==> config.mk <==
export PLATFORM = ihp-sg13g2
export DESIGN_NAME = keypad_scan_ctrl
export DESIGN_NICKNAME = d
export VERILOG_FILES = /design/src/rtl/keypad_pkg.sv /design/src/rtl/key_evt_fifo.sv /design/src/rtl/keypad_scan_ctrl.sv
export SDC_FILE = /design/constraint.sdc
export NUM_CORES = 1
export LEC_CHECK = 0
export ABC_AREA = 1
export BUFFER_PORTS_ARGS = -buffer_cell sg13g2_buf_4
export CELL_PAD_IN_SITES_DETAIL_PLACEMENT = 1
export CELL_PAD_IN_SITES_GLOBAL_PLACEMENT = 2
export CORE_MARGIN = 22
export CORE_UTILIZATION = 45
export DETAILED_ROUTE_END_ITERATION = 6
export GPL_TIMING_DRIVEN = 0
export PLACE_DENSITY = 0.92
export SKIP_CTS_REPAIR_TIMING = 1
export SLEW_MARGIN = 20
export SYNTH_ARGS = -nofsm -noshare
export SYNTH_HDL_FRONTEND = slang
export SYNTH_HIERARCHICAL = 1
export SYNTH_SLANG_ARGS = --single-unit
==> constraint.sdc <==
create_clock -name clk -period 7.02 [get_ports clk]
set_input_delay 1.053 -clock clk [delete_from_list [all_inputs] [get_ports clk]]
set_output_delay 1.053 -clock clk [all_outputs]
set_load 0.01 [all_outputs]
==> src/rtl/keypad_pkg.sv <==
// Shared width and event-encoding helpers for the keypad scanner and its event queue.
package keypad_pkg;

  function automatic int min1_clog2(input int n);
    return (n > 1) ? $clog2(n) : 1;
  endfunction

  function automatic int code_width(input int rows, input int cols);
    return min1_clog2(rows * cols);
  endfunction

  // Event word: {release flag, key code}; the flag sits just above the code.
  function automatic int release_bit(input int rows, input int cols);
    return code_width(rows, cols);
  endfunction

  function automatic int count_width(input int depth);
    return $clog2(depth) + 1;
  endfunction

  function automatic int evt_code(input int row, input int col, input int cols);
    return row * cols + col;
  endfunction

endpackage

==> src/rtl/key_evt_fifo.sv <==
// First-word-fall-through event queue with occupancy count and sticky overflow.
module key_evt_fifo
  import keypad_pkg::*;
#(
  parameter int WIDTH = 5,
  parameter int DEPTH = 4
) (
  input  logic                          clk,
  input  logic                          rst,
  input  logic                          push,
  input  logic [WIDTH-1:0]              push_data,
  input  logic                          pop,
  input  logic                          ovf_clr,
  output logic [WIDTH-1:0]              head,
  output logic                          valid,
  output logic [count_width(DEPTH)-1:0] count,
  output logic                          overflow
);
  localparam int AW = min1_clog2(DEPTH);
  localparam int NW = count_width(DEPTH);
  localparam logic [NW-1:0] FULL_CNT = NW'(DEPTH);

  logic [WIDTH-1:0] mem [DEPTH];
  logic [AW-1:0]    rd_ptr, wr_ptr, rd_next;
  logic             full, do_pop, do_push, drop;

  assign valid   = (count != '0);
  assign full    = (count == FULL_CNT);
  assign do_pop  = pop && valid;
  assign do_push = push && (!full || do_pop);
  assign drop    = push && full && !do_pop;
  assign rd_next = rd_ptr + 1'b1;

  always_ff @(posedge clk or posedge rst) begin
    if (rst) begin
      rd_ptr   <= '0;
      wr_ptr   <= '0;
      count    <= '0;
      head     <= '0;
      overflow <= 1'b0;
      for (int i = 0; i < DEPTH; i++) mem[i] <= '0;
    end else begin
      if (do_push) begin
        mem[wr_ptr] <= push_data;
        wr_ptr      <= wr_ptr + 1'b1;
      end
      if (do_pop) rd_ptr <= rd_next;
      case ({do_push, do_pop})
        2'b10:   count <= count + 1'b1;
        2'b01:   count <= count - 1'b1;
        default: ;
      endcase
      // head is registered so it holds its last value once the queue drains
      if (do_pop) begin
        if (count > NW'(1)) head <= mem[rd_next];
        else if (do_push)   head <= push_data;
      end else if (!valid && do_push) begin
        head <= push_data;
      end
      if (drop)         overflow <= 1'b1;
      else if (ovf_clr) overflow <= 1'b0;
    end
  end

endmodule

==> src/rtl/keypad_scan_ctrl.sv <==
// Matrix keypad front end: one-hot column scan, row synchroniser, per-key debounce,
// and an emitter that queues press (and optionally release) events.
module keypad_scan_ctrl
  import keypad_pkg::*;
#(
  parameter int ROWS           = 4,
  parameter int COLS           = 4,
  parameter int SCAN_DIV       = 50000,
  parameter int DEBOUNCE_SCANS = 4,
  parameter int FIFO_DEPTH     = 4,
  parameter int REPORT_RELEASE = 0
) (
  input  logic                               clk,
  input  logic                               rst,
  output logic [COLS-1:0]                    col,
  input  logic [ROWS-1:0]                    fila,
  output logic [code_width(ROWS, COLS):0]    key_evt,
  output logic                               key_valid,
  input  logic                               key_ready,
  output logic [count_width(FIFO_DEPTH)-1:0] evt_count,
  output logic                               overflow,
  input  logic                               ovf_clr
);
  localparam int CW          = code_width(ROWS, COLS);
  localparam int RELEASE_BIT = release_bit(ROWS, COLS);
  localparam int SW          = min1_clog2(SCAN_DIV);
  localparam int CIW         = min1_clog2(COLS);
  localparam int RIW         = min1_clog2(ROWS);
  localparam int DW          = $clog2(DEBOUNCE_SCANS + 1);
  localparam logic [SW-1:0]  SLOT_LAST = SW'(SCAN_DIV - 1);
  localparam logic [CIW-1:0] COL_LAST  = CIW'(COLS - 1);
  localparam logic [RIW-1:0] ROW_LAST  = RIW'(ROWS - 1);
  localparam logic [DW-1:0]  DB_LAST   = DW'(DEBOUNCE_SCANS - 1);

  logic [SW-1:0]   slot_cnt;
  logic [CIW-1:0]  col_idx;
  logic [ROWS-1:0] fila_meta, fila_sync;
  logic [COLS-1:0] stable  [ROWS];
  logic [COLS-1:0] pending [ROWS];
  logic [DW-1:0]   db_cnt  [ROWS][COLS];
  logic            emit_active;
  logic [RIW-1:0]  emit_row;
  logic [CIW-1:0]  emit_col;
  logic            sample_pt, push;
  logic [CW:0]     push_evt;

  assign sample_pt = (slot_cnt == SLOT_LAST);

  always_ff @(posedge clk or posedge rst) begin
    if (rst) begin
      slot_cnt <= '0;
      col_idx  <= '0;
      col      <= COLS'(1);
    end else if (sample_pt) begin
      slot_cnt <= '0;
      col      <= {col[COLS-2:0], col[COLS-1]};
      col_idx  <= (col_idx == COL_LAST) ? '0 : col_idx + 1'b1;
    end else begin
      slot_cnt <= slot_cnt + 1'b1;
    end
  end

  always_ff @(posedge clk or posedge rst) begin
    if (rst) begin
      fila_meta <= '0;
      fila_sync <= '0;
    end else begin
      fila_meta <= fila;
      fila_sync <= fila_meta;
    end
  end

  // The emitter finishes ROWS cycles after a sample point, well before the next
  // one (SCAN_DIV >= ROWS+3), so its flag clear never meets a flag set.
  always_ff @(posedge clk or posedge rst) begin
    if (rst) begin
      for (int r = 0; r < ROWS; r++) begin
        stable[r]  <= '0;
        pending[r] <= '0;
        for (int c = 0; c < COLS; c++) db_cnt[r][c] <= '0;
      end
    end else begin
      if (emit_active) pending[emit_row][emit_col] <= 1'b0;
      if (sample_pt) begin
        for (int r = 0; r < ROWS; r++) begin
          if (fila_sync[r] == stable[r][col_idx]) begin
            db_cnt[r][col_idx] <= '0;
          end else if (db_cnt[r][col_idx] == DB_LAST) begin
            stable[r][col_idx]  <= ~stable[r][col_idx];
            db_cnt[r][col_idx]  <= '0;
            pending[r][col_idx] <= 1'b1;
          end else begin
            db_cnt[r][col_idx] <= db_cnt[r][col_idx] + 1'b1;
          end
        end
      end
    end
  end

  always_ff @(posedge clk or posedge rst) begin
    if (rst) begin
      emit_active <= 1'b0;
      emit_row    <= '0;
      emit_col    <= '0;
    end else if (sample_pt) begin
      emit_active <= 1'b1;
      emit_row    <= '0;
      emit_col    <= col_idx;
    end else if (emit_active) begin
      emit_row <= emit_row + 1'b1;
      if (emit_row == ROW_LAST) emit_active <= 1'b0;
    end
  end

  always_comb begin
    push_evt = '0;
    push = emit_active && pending[emit_row][emit_col] &&
           ((REPORT_RELEASE != 0) || stable[emit_row][emit_col]);
    push_evt[RELEASE_BIT] = ~stable[emit_row][emit_col];
    push_evt[CW-1:0]      = CW'(evt_code(int'(emit_row), int'(emit_col), COLS));
  end

  key_evt_fifo #(
    .WIDTH (CW + 1),
    .DEPTH (FIFO_DEPTH)
  ) u_fifo (
    .clk       (clk),
    .rst       (rst),
    .push      (push),
    .push_data (push_evt),
    .pop       (key_ready),
    .ovf_clr   (ovf_clr),
    .head      (key_evt),
    .valid     (key_valid),
    .count     (evt_count),
    .overflow  (overflow)
  );

endmodule

==> results of run 1 <==
[final timing paths]
kind | to | slack [ns] | depth (start not counted)
max | u_fifo/mem[3] | 4.68 | 15
min | fila_sync[0] | 0.19 | 0
max reg2reg | u_fifo/mem[3] | 4.68 | 15
min reg2reg | fila_sync[0] | 0.19 | 0
max in group asynchronous | slot_cnt[4] | 5.21 | 6
min in group asynchronous | u_fifo/count[2] | 1.17 | 3
[cells in the mapped netlist (2+ instances only)]
cell and count:
nand2_1 167, dfrbpq_1 148, o21ai_1 95, inv_1 61
a21oi_1 55, nor2_1 50, a22oi_1 40, nand3_1 18
buf_1 15, and2_1 12, xnor2_1 12, nand2_2 9
buf_2 8, nor3_1 7, nor2_2 6, nor4_1 6
inv_2 5, nor2b_1 5, xor2_1 5, nand4_1 4
or2_1 4, nor3_2 3, a21oi_2 2, mux2_1 2
[worst max-delay path: cells and delay by family, from the launching register on]
family / cells / cell delay [ns]
AO/OA/AOI/OAI: 4 / 0.51
buffers and inverters: 6 / 0.72
flip-flops: 1 / 0.18
AND/OR/NAND/NOR: 5 / 0.78
[per-layer routing]
metal | GRT usage (%) | vias up | part of all wire (%) | routed length (um)
Metal1 | - | 2850 | - | -
Metal2 | 20.6 | 2688 | 55 | 14300
Metal3 | 12.1 | 101 | 42 | 10800
Metal4 | 0.0598 | 0 | 2.5 | 653
Metal5 | 0 | - | 0 | 0
[flip-flops by register name, indices dropped and copies added, names as in the netlist]
name / count
stable: 16
col: 4
col_idx: 2
u_fifo/count: 3
u_fifo/wr_ptr: 2
emit_col: 2
db_cnt: 48
fila_meta: 4
u_fifo/overflow: 1
u_fifo/head: 5
u_fifo/mem: 20
fila_sync: 4
emit_row: 2
u_fifo/rd_ptr: 2
pending: 16
slot_cnt: 16
emit_active: 1
[metrics by stage]
stage                     instances  util (%)  total power, mW
after floorplan                 743         -             1.28
after global placement          764      47.0             1.33
after detailed placement        811      48.3             1.34
after CTS                       872      54.1             2.31
after global routing            872      54.1             2.37
final                           872      54.1             2.30
[layout make-up]
class,instances,area (um^2)
Fill cell,1762,12300
Sequential cell,148,7250
Multi-Input combinational cell,505,4460
Clock buffer,49,1500
Timing Repair Buffer,68,646
Inverter,67,379
Buffer,23,181
Clock inverter,12,65.3
[kinds of logic (layout without fill, tap and decap cells)]
kind of cell	count (synthesis)	count (layout)
AO/OA/AOI/OAI	192	192
XOR/XNOR	17	17
buffers and inverters	90	219
flip-flops	148	148
multiplexers	2	2
AND/OR/NAND/NOR	294	294
[power groups by stage]
stage / Sequential (mW) / Combinational (mW) / Clock, mW
2_1_floorplan: 1.21 / 0.0700 / 0
3_3_place_gp: 1.21 / 0.121 / 0
3_5_place_dp: 1.21 / 0.131 / 0
4_1_cts: 1.20 / 0.132 / 0.986
5_1_grt: 1.20 / 0.144 / 1.03
6_report: 1.20 / 0.129 / 0.978
==> flow_summary.json, run 1 <==
{
  "first_pass_iters": 4,
  "grt_max_degree": 17,
  "whs_ns": 0.189,
  "layout_commonest_cell": "nand2_1",
  "ctsRootBufferMaster": "buf_8",
  "clk_pin_slew_worst_paths_ns": 0.03,
  "design_area_um2": 14500,
  "power.share.sequential_pct": 51.9,
  "clkPwrFrac_pct": 42.4,
  "intPower_mw": 1.91,
  "pre_cts_slack_ns": 4.72,
  "port_buffers": 21,
  "drv_fanout": 1,
  "area_growth_pct": 18.1,
  "status": "finished with violations",
  "synthXorXnorAreaFrac_pct": 2.01,
  "netlist_area_um2": 12300,
  "place_congestion": 0.499,
  "synth-main-ff-cell": "dfrbpq_1",
  "clk_latency_ns": 0.37,
  "arrival_ns": 2.57,
  "fin_worst_skew_ns": 0.00683,
  "die_h_um": 209,
  "critPathMaxStageDelay_ns": 0.31,
  "cp_common_cell": "buf_1",
  "grt.overflow.total": 0,
  "die_area_um2": 43700,
  "grt_util_all_layers_pct": 7.96,
  "synth_area_leaders": "dfrbpq_1 59%, nand2_1 9.9%, o21ai_1 7.0%",
  "critPathMaxFanout": 8,
  "synth_cells": 743,
  "layout-drive-gt1-share_pct": 12.0,
  "die_x_um": 209,
  "hold_path_class": "reg2reg",
  "clockBufferDepth": 3,
  "synth_comb_area_leader": "simple AND/OR/NAND/NOR gates",
  "r2r_start": "emit_row[1]",
  "drt_wl_total_um": 25700,
  "ys_seq_elements": 148,
  "setup_viol": 0,
  "cts_buffers": 49,
  "path_cells": "buf_1, nand2_1, inv_1, buf_1, a22oi_1, a21oi_1, nor4_1, nor3_1, inv_2, a21oi_2, inv_2, nor2_2, nand2_2, buf_1, o21ai_1",
  "drt_iter0_markers": 320,
  "layout_setup_ws_ns": 4.68,
  "ios": 22,
  "vias_per_cell": 6.47,
  "worstPathRequired_ns": 7.25,
  "report.final.slew_viol_count": 0,
  "end_kind": "flip-flop",
  "worstSetupPathType": "reg2reg",
  "p_leak_nw": 772,
  "syn_area_per_cell_um2": 16.5,
  "antenna_cells": 0,
  "rows": 43,
  "final_cell_mix": "167 x nand2_1, 148 x dfrbpq_1, 95 x o21ai_1",
  "power.switching_uw": 396,
  "critical_path.startpoint": "emit_row[1]",
  "vdd_ir_drop_max_v": 0.00286,
  "max_freq_mhz": 427,
  "cp-start-kind": "flip-flop",
  "yosys-mux-area-fraction_pct": 0.296,
  "hp-start": "fila_meta[0]",
  "crit_slowest_cell": "nor3_1",
  "routedWlPerCell_um": 29.5,
  "finalCritPeriodShare_pct": 33.3,
  "sw_frac_of_total_pct": 17.2,
  "grt_first_pass_wirelength_um": 41200,
  "htree_num_levels": 5,
  "yosysWarnings": 4,
  "taps": 0,
  "ys_types": 28,
  "ys_seq_area_share_pct": 59.1,
  "grt_pass1_vias": 6108,
  "synth-simple-area-share_pct": 19.1,
  "finalSetupTns_ns": 0,
  "drc": 0,
  "start_util_pct": 45.8,
  "antenna_found_initial": 0,
  "slew_headroom_pct": 86.2,
  "cts_tree": "done",
  "cts_sinks": 148,
  "hold_violations": 0,
  "worst_slew_pin_slew_ns": 0.346,
  "detail-route-antenna-nets": 0,
  "syn-num-nets": 751,
  "period_needed_ns": 2.34,
  "cap_violations": 0,
  "core_area_um2": 26800,
  "placed_area_um2": 12900,
  "p_comb_share_pct": 5.6,
  "fin_nets": 870,
  "place_hpwl_um": 19100,
  "synth-compound-area-share_pct": 14.9,
  "synth_top_area_cell": "dfrbpq_1",
  "power.density_nw_per_um2": 159,
  "rsz0062_at_grt": "false",
  "synth_top_area_share_pct": 59.1,
  "num_vias": 5639,
  "violations": "fanout limit"
}
Power figures use the tool's default switching activity.
==> run 2, diff against run 1 <==
ABC_AREA = 0   (was 1)
CORE_UTILIZATION = 44   (was 45)
PLACE_DENSITY = 0.86   (was 0.92)
clock period = 2.2 ns   (was 7.02 ns; I/O delays follow)
==> flow_summary.json, run 2 <==
{
  "grt_max_degree": 17,
  "worstSetupPathType": "reg2reg",
  "netlist_area_um2": 13300,
  "die_h_um": 218,
  "worstPathRequired_ns": 2.45,
  "place_congestion": 0.475,
  "clk_pin_slew_worst_paths_ns": 0.03,
  "drt_iter0_markers": 257,
  "synth_top_area_cell": "dfrbpq_1",
  "vdd_ir_drop_max_v": 0.00929,
  "routedWlPerCell_um": 33.6,
  "cap_violations": 0,
  "p_leak_nw": 906,
  "p_total_mw": 6.84,
  "die_area_um2": 47500,
  "num_vias": 5481,
  "period_needed_ns": 2.11,
  "vias_per_cell": 6.84,
  "final_cell_mix": "146 x dfrbpq_1, 99 x nand2_1, 83 x o21ai_1",
  "port_buffers": 20,
  "clockBufferDepth": 3,
  "hold_violations": 0,
  "ios": 22,
  "critPathMaxFanout": 8,
  "design_area_um2": 15700,
  "top_register": "db_cnt",
  "pre_cts_slack_ns": -0.183,
  "metal3_length_um": 11000,
  "die_x_um": 218,
  "power.density_nw_per_um2": 436,
  "end_kind": "flip-flop",
  "synthXorXnorAreaFrac_pct": 3.27,
  "detail-route-antenna-nets": 0,
  "reg_top3": "db_cnt: 48 flops, u_fifo/mem: 20 flops",
  "netlist_top_cells_count": "148 x dfrbpq_1, 99 x nand2_1, 83 x o21ai_1",
  "max_freq_mhz": 474,
  "grt.overflow.total": 0,
  "fin_worst_skew_ns": 0.0109,
  "placed_area_um2": 14000,
  "synth-compound-area-share_pct": 7.01,
  "antenna_cells": 0,
  "drt_wl_total_um": 26900,
  "drc": 0,
  "setup_viol": 0,
  "r2r_start": "emit_row[1]",
  "metal4_length_um": 336,
  "worst_slew_pin_slew_ns": 0.343,
  "synth-simple-area-share_pct": 16.2,
  "grt_pass1_vias": 5935,
  "critical_path.startpoint": "emit_row[1]",
  "fin_nets": 799,
  "synth_top_area_share_pct": 54.5,
  "synth_area_leaders": "dfrbpq_1 55%, mux2_1 7.8%, mux4_1 6.6%",
  "rows": 45,
  "antenna_found_initial": 0,
  "reg2reg_depth": 12,
  "slew_headroom_pct": 86.3,
  "start_util_pct": 45.0,
  "status": "finished with violations",
  "synth-main-ff-cell": "dfrbpq_1",
  "htree_num_levels": 5,
  "core_area_um2": 29600,
  "arrival_ns": 2.36,
  "drv_fanout": 1,
  "rr_endpoint": "u_fifo/mem[16]",
  "ys_types": 36,
  "cts_sinks": 148,
  "clk_latency_ns": 0.37,
  "syn-num-nets": 672,
  "reg2reg_slack_ns": 0.09,
  "syn_area_per_cell_um2": 20.0,
  "layout_setup_ws_ns": 0.0924,
  "grt_first_pass_wirelength_um": 42200,
  "cts_tree": "done",
  "taps": 0,
  "cts_buffers": 49,
  "layout-drive-gt1-share_pct": 16.5,
  "synth_comb_area_leader": "simple AND/OR/NAND/NOR gates",
  "violations": "fanout limit",
  "yosys-mux-area-fraction_pct": 14.4,
  "grt_util_all_layers_pct": 7.69,
  "yosysWarnings": 4,
  "hold_path_class": "in2reg",
  "layout_commonest_cell": "dfrbpq_1",
  "cp-start-kind": "flip-flop",
  "area_growth_pct": 17.8,
  "synth_cells": 664,
  "finalCritPeriodShare_pct": 95.8,
  "report.final.slew_viol_count": 0,
  "yosysMostFrequentCell": "dfrbpq_1",
  "drt-metal2-wl_um": 15500,
  "largest_register_ffs": 48,
  "first_pass_iters": 6,
  "ys_seq_elements": 148,
  "ys_seq_area_share_pct": 54.5,
  "place_hpwl_um": 19800,
  "crit_end": "u_fifo/mem[16]",
  "ctsRootBufferMaster": "buf_8"
}
[run 2: cell count changes after synthesis, moves of 14 or more]
cell and delta:
nand2_1 -68, inv_1 -48, nand4_1 +14, nor2_1 -25, buf_2 +14, mux4_1 +23, a21oi_1 -45, mux2_1 +55
a22oi_1 -39
[run 2: power by group]
part / total, mW / switching (mW) / internal, mW
sequential: 3.63 / 0.00124 / 3.62
combinational: 0.0714 / 0.0518 / 0.0195
clock: 3.14 / 0.968 / 2.17
[run 2: per-stage QoR]
step / setup TNS, ns / hold WS, ns / utilization, % / std cells
2_1_floorplan: 0 / 0.184 / - / 664
3_3_place_gp: -0.257 / 0.186 / 46.0 / 684
3_5_place_dp: -3.74 / 0.185 / 47.3 / 736
4_1_cts: -4.39 / 0.0136 / 52.6 / 797
5_1_grt: -0.00946 / 0.0257 / 53.0 / 801
6_report: 0 / 0.0495 / 53.0 / 801
[run 2: logic make-up after synthesis]
family          after synthesis
compound gates              100
xor+xnor                     30
buf+inv                      64
flops                       148
mux                          80
simple gates                242
[run 2: worst max-delay path: stages, from the launching register on]
cell      delay (ns)
dfrbpq_2        0.24
buf_4           0.15
buf_1           0.13
buf_2           0.17
mux4_1          0.16
mux4_1          0.23
and3_1          0.10
buf_1           0.14
o21ai_1         0.10
buf_4           0.17
nand3b_1        0.10
buf_4           0.13
mux2_1          0.18
[run 2: area by class of cell]
type / count / area [um^2]
buffer: 49 / 548
clock inverter: 12 / 65.3
fill: 1814 / 13900
sequential: 148 / 7250
timing repair buffer: 76 / 773
inverter: 15 / 90.7
clock buffer: 49 / 1500
multi-input combinational: 452 / 5430
[run 2: per-layer routing]
metal | up-vias | track usage [%] | part of all wire (%)
Metal2 | 2699 | 20.4 | 58
Metal4 | 0 | 0.0837 | 1.2
Metal5 | - | 0 | 0
Metal1 | 2730 | - | -
Metal3 | 52 | 11.3 | 41
[run 2: worst min path at each step]
stage	from	endpoint	slack [ns]	depth (start not counted)
2_1_floorplan	fila_meta[0]	fila_sync[0]	0.18	0
3_3_place_gp	fila_meta[3]	fila_sync[3]	0.19	0
3_5_place_dp	fila_meta[1]	fila_sync[1]	0.18	0
4_1_cts	fila[0]	fila_meta[0]	0.01	1
5_1_grt	fila[3]	fila_meta[3]	0.03	1
6_report	fila[3]	fila_meta[3]	0.05	1
==> run 3, diff against run 2 <==
GPL_TIMING_DRIVEN = 1   (was 0)
==> flow_summary.json, run 3 (synthesis results as in run 2) <==
{
  "status": "finished with violations",
  "violations": "fanout limit",
  "fin_cells": 763,
  "clkPwrFrac_pct": 45.8,
  "arrival_ns": 2.17,
  "max_freq_mhz": 520,
  "cap_violations": 0,
  "rsz0062_at_grt": "false",
  "clockBufferDepth": 3,
  "dp_cells": 702,
  "reg2reg_slack_ns": 0.28,
  "port_buffers": 21,
  "report.final.slew_viol_count": 0,
  "pre_cts_slack_ns": 0.327,
  "die_x_um": 218,
  "drc": 0,
  "fin_nets": 761,
  "drt_iter0_markers": 192,
  "detail-route-antenna-nets": 0,
  "layout_setup_ws_ns": 0.278,
  "layout_commonest_cell": "dfrbpq_1",
  "largest_register_ffs": 48,
  "num_vias": 5122,
  "p_leak_nw": 935,
  "die_h_um": 218,
  "finalCritPeriodShare_pct": 87.4,
  "clk_latency_ns": 0.37,
  "die_area_um2": 47500,
  "grt_max_degree": 17,
  "cts_buffers": 49,
  "rows": 45,
  "p_comb_share_pct": 0.9,
  "taps": 0,
  "metal4_length_um": 394,
  "start_util_pct": 45.0,
  "intPower_mw": 5.81,
  "sw_frac_of_total_pct": 14.6,
  "top_register": "db_cnt",
  "finalSetupTns_ns": 0,
  "power.share.sequential_pct": 53.3,
  "place_congestion": 0.478,
  "power.switching_uw": 997,
  "hold_path_class": "in2reg",
  "place_hpwl_um": 17300,
  "grt.overflow.total": 0,
  "reg_top3": "db_cnt: 48 flops, u_fifo/mem: 20 flops",
  "worstPathRequired_ns": 2.45,
  "grt_util_all_layers_pct": 6.75,
  "worstSetupPathType": "reg2reg",
  "power.density_nw_per_um2": 450,
  "setup_viol": 0,
  "core_area_um2": 29600,
  "slew_headroom_pct": 81.3,
  "whs_ns": 0.0468,
  "grt_first_pass_wirelength_um": 37800,
  "critPathMaxFanout": 8,
  "vdd_ir_drop_max_v": 0.00995,
  "nFillCells": 1809,
  "cts_sinks": 148,
  "final_cell_mix": "148 x dfrbpq_1, 99 x nand2_1, 83 x o21ai_1",
  "worst_slew_pin_slew_ns": 0.470,
  "vias_per_cell": 6.71,
  "antenna_cells": 0,
  "antenna_found_initial": 0,
  "ios": 22,
  "metal3_length_um": 10100,
  "routedWlPerCell_um": 30.8,
  "hold_violations": 0,
  "clk_pin_slew_worst_paths_ns": 0.03,
  "cp-start-kind": "flip-flop",
  "period_needed_ns": 1.92,
  "grt_pass1_vias": 5515,
  "layout-drive-gt1-share_pct": 11.8,
  "htree_num_levels": 5,
  "drv_fanout": 1,
  "drt_wl_total_um": 23500,
  "fin_worst_skew_ns": 0.00693,
  "first_pass_iters": 4,
  "cts_tree": "done",
  "area_growth_pct": 13.7,
  "end_kind": "flip-flop",
  "ctsRootBufferMaster": "buf_8",
  "drt-metal2-wl_um": 13000
}
## run 3: cell types whose count changed in the layout (fill, tap and decap cells not counted), sizes merged
| cell | delta |
|---|---|
| dlygate4sd3 | -1 |
| buf | -37 |
## run 3: critical path: stages, from the launching register on
cell,delay [ns]
dfrbpq_1,0.34
buf_1,0.21
mux4_1,0.13
mux4_1,0.17
and3_1,0.15
o21ai_1,0.23
nand3b_1,0.36
mux2_1,0.21
## run 3: power groups by stage
stage | Combinational (mW) | Clock (mW) | Sequential [mW]
floorplan | 0.0384 | 0 | 3.66
global placement | 0.0607 | 0 | 3.66
detailed placement | 0.0634 | 0 | 3.66
CTS | 0.0640 | 3.15 | 3.63
global route | 0.0696 | 3.28 | 3.62
finish | 0.0631 | 3.12 | 3.63
## run 3: per-layer routing
| metal | GRT usage (%) | vias up | share of wire [%] |
|---|---|---|---|
| Metal1 | - | 2649 | - |
| Metal2 | 17.5 | 2417 | 55 |
| Metal3 | 10.3 | 56 | 43 |
| Metal4 | 0.0651 | 0 | 1.7 |
| Metal5 | 0 | - | 0 |
## run 3: path summary, 6_finish.rpt
| check | from | endpoint | cells after the start |
|---|---|---|---|
| min reg2reg | fila_meta[1] | fila_sync[1] | 0 |
| max in group asynchronous | rst | u_fifo/rd_ptr[1] | 4 |
| max | emit_row[0] | u_fifo/mem[16] | 7 |
| min in group asynchronous | rst | u_fifo/mem[9] | 2 |
| max reg2reg | emit_row[0] | u_fifo/mem[16] | 7 |
| min | fila[0] | fila_meta[0] | 1 |
## run 3: metrics by stage
step                utilization (%)  power (mW)  instance area (um^2)
floorplan                         -        3.70                 13300
global placement               45.9        3.72                 13600
detailed placement             45.9        3.72                 13600
CTS                            51.2        6.84                 15100
global route                   51.2        6.98                 15100
finish                         51.2        6.81                 15100
## run 3: cell type report
type	instances	area, um^2	share of cell area (%)
Multi-Input combinational cell	452	5430	35.9
Sequential cell	148	7250	47.9
Clock inverter	12	65.3	0.432
Clock buffer	49	1500	9.94
Inverter	15	90.7	0.600
Timing Repair Buffer	87	791	5.23
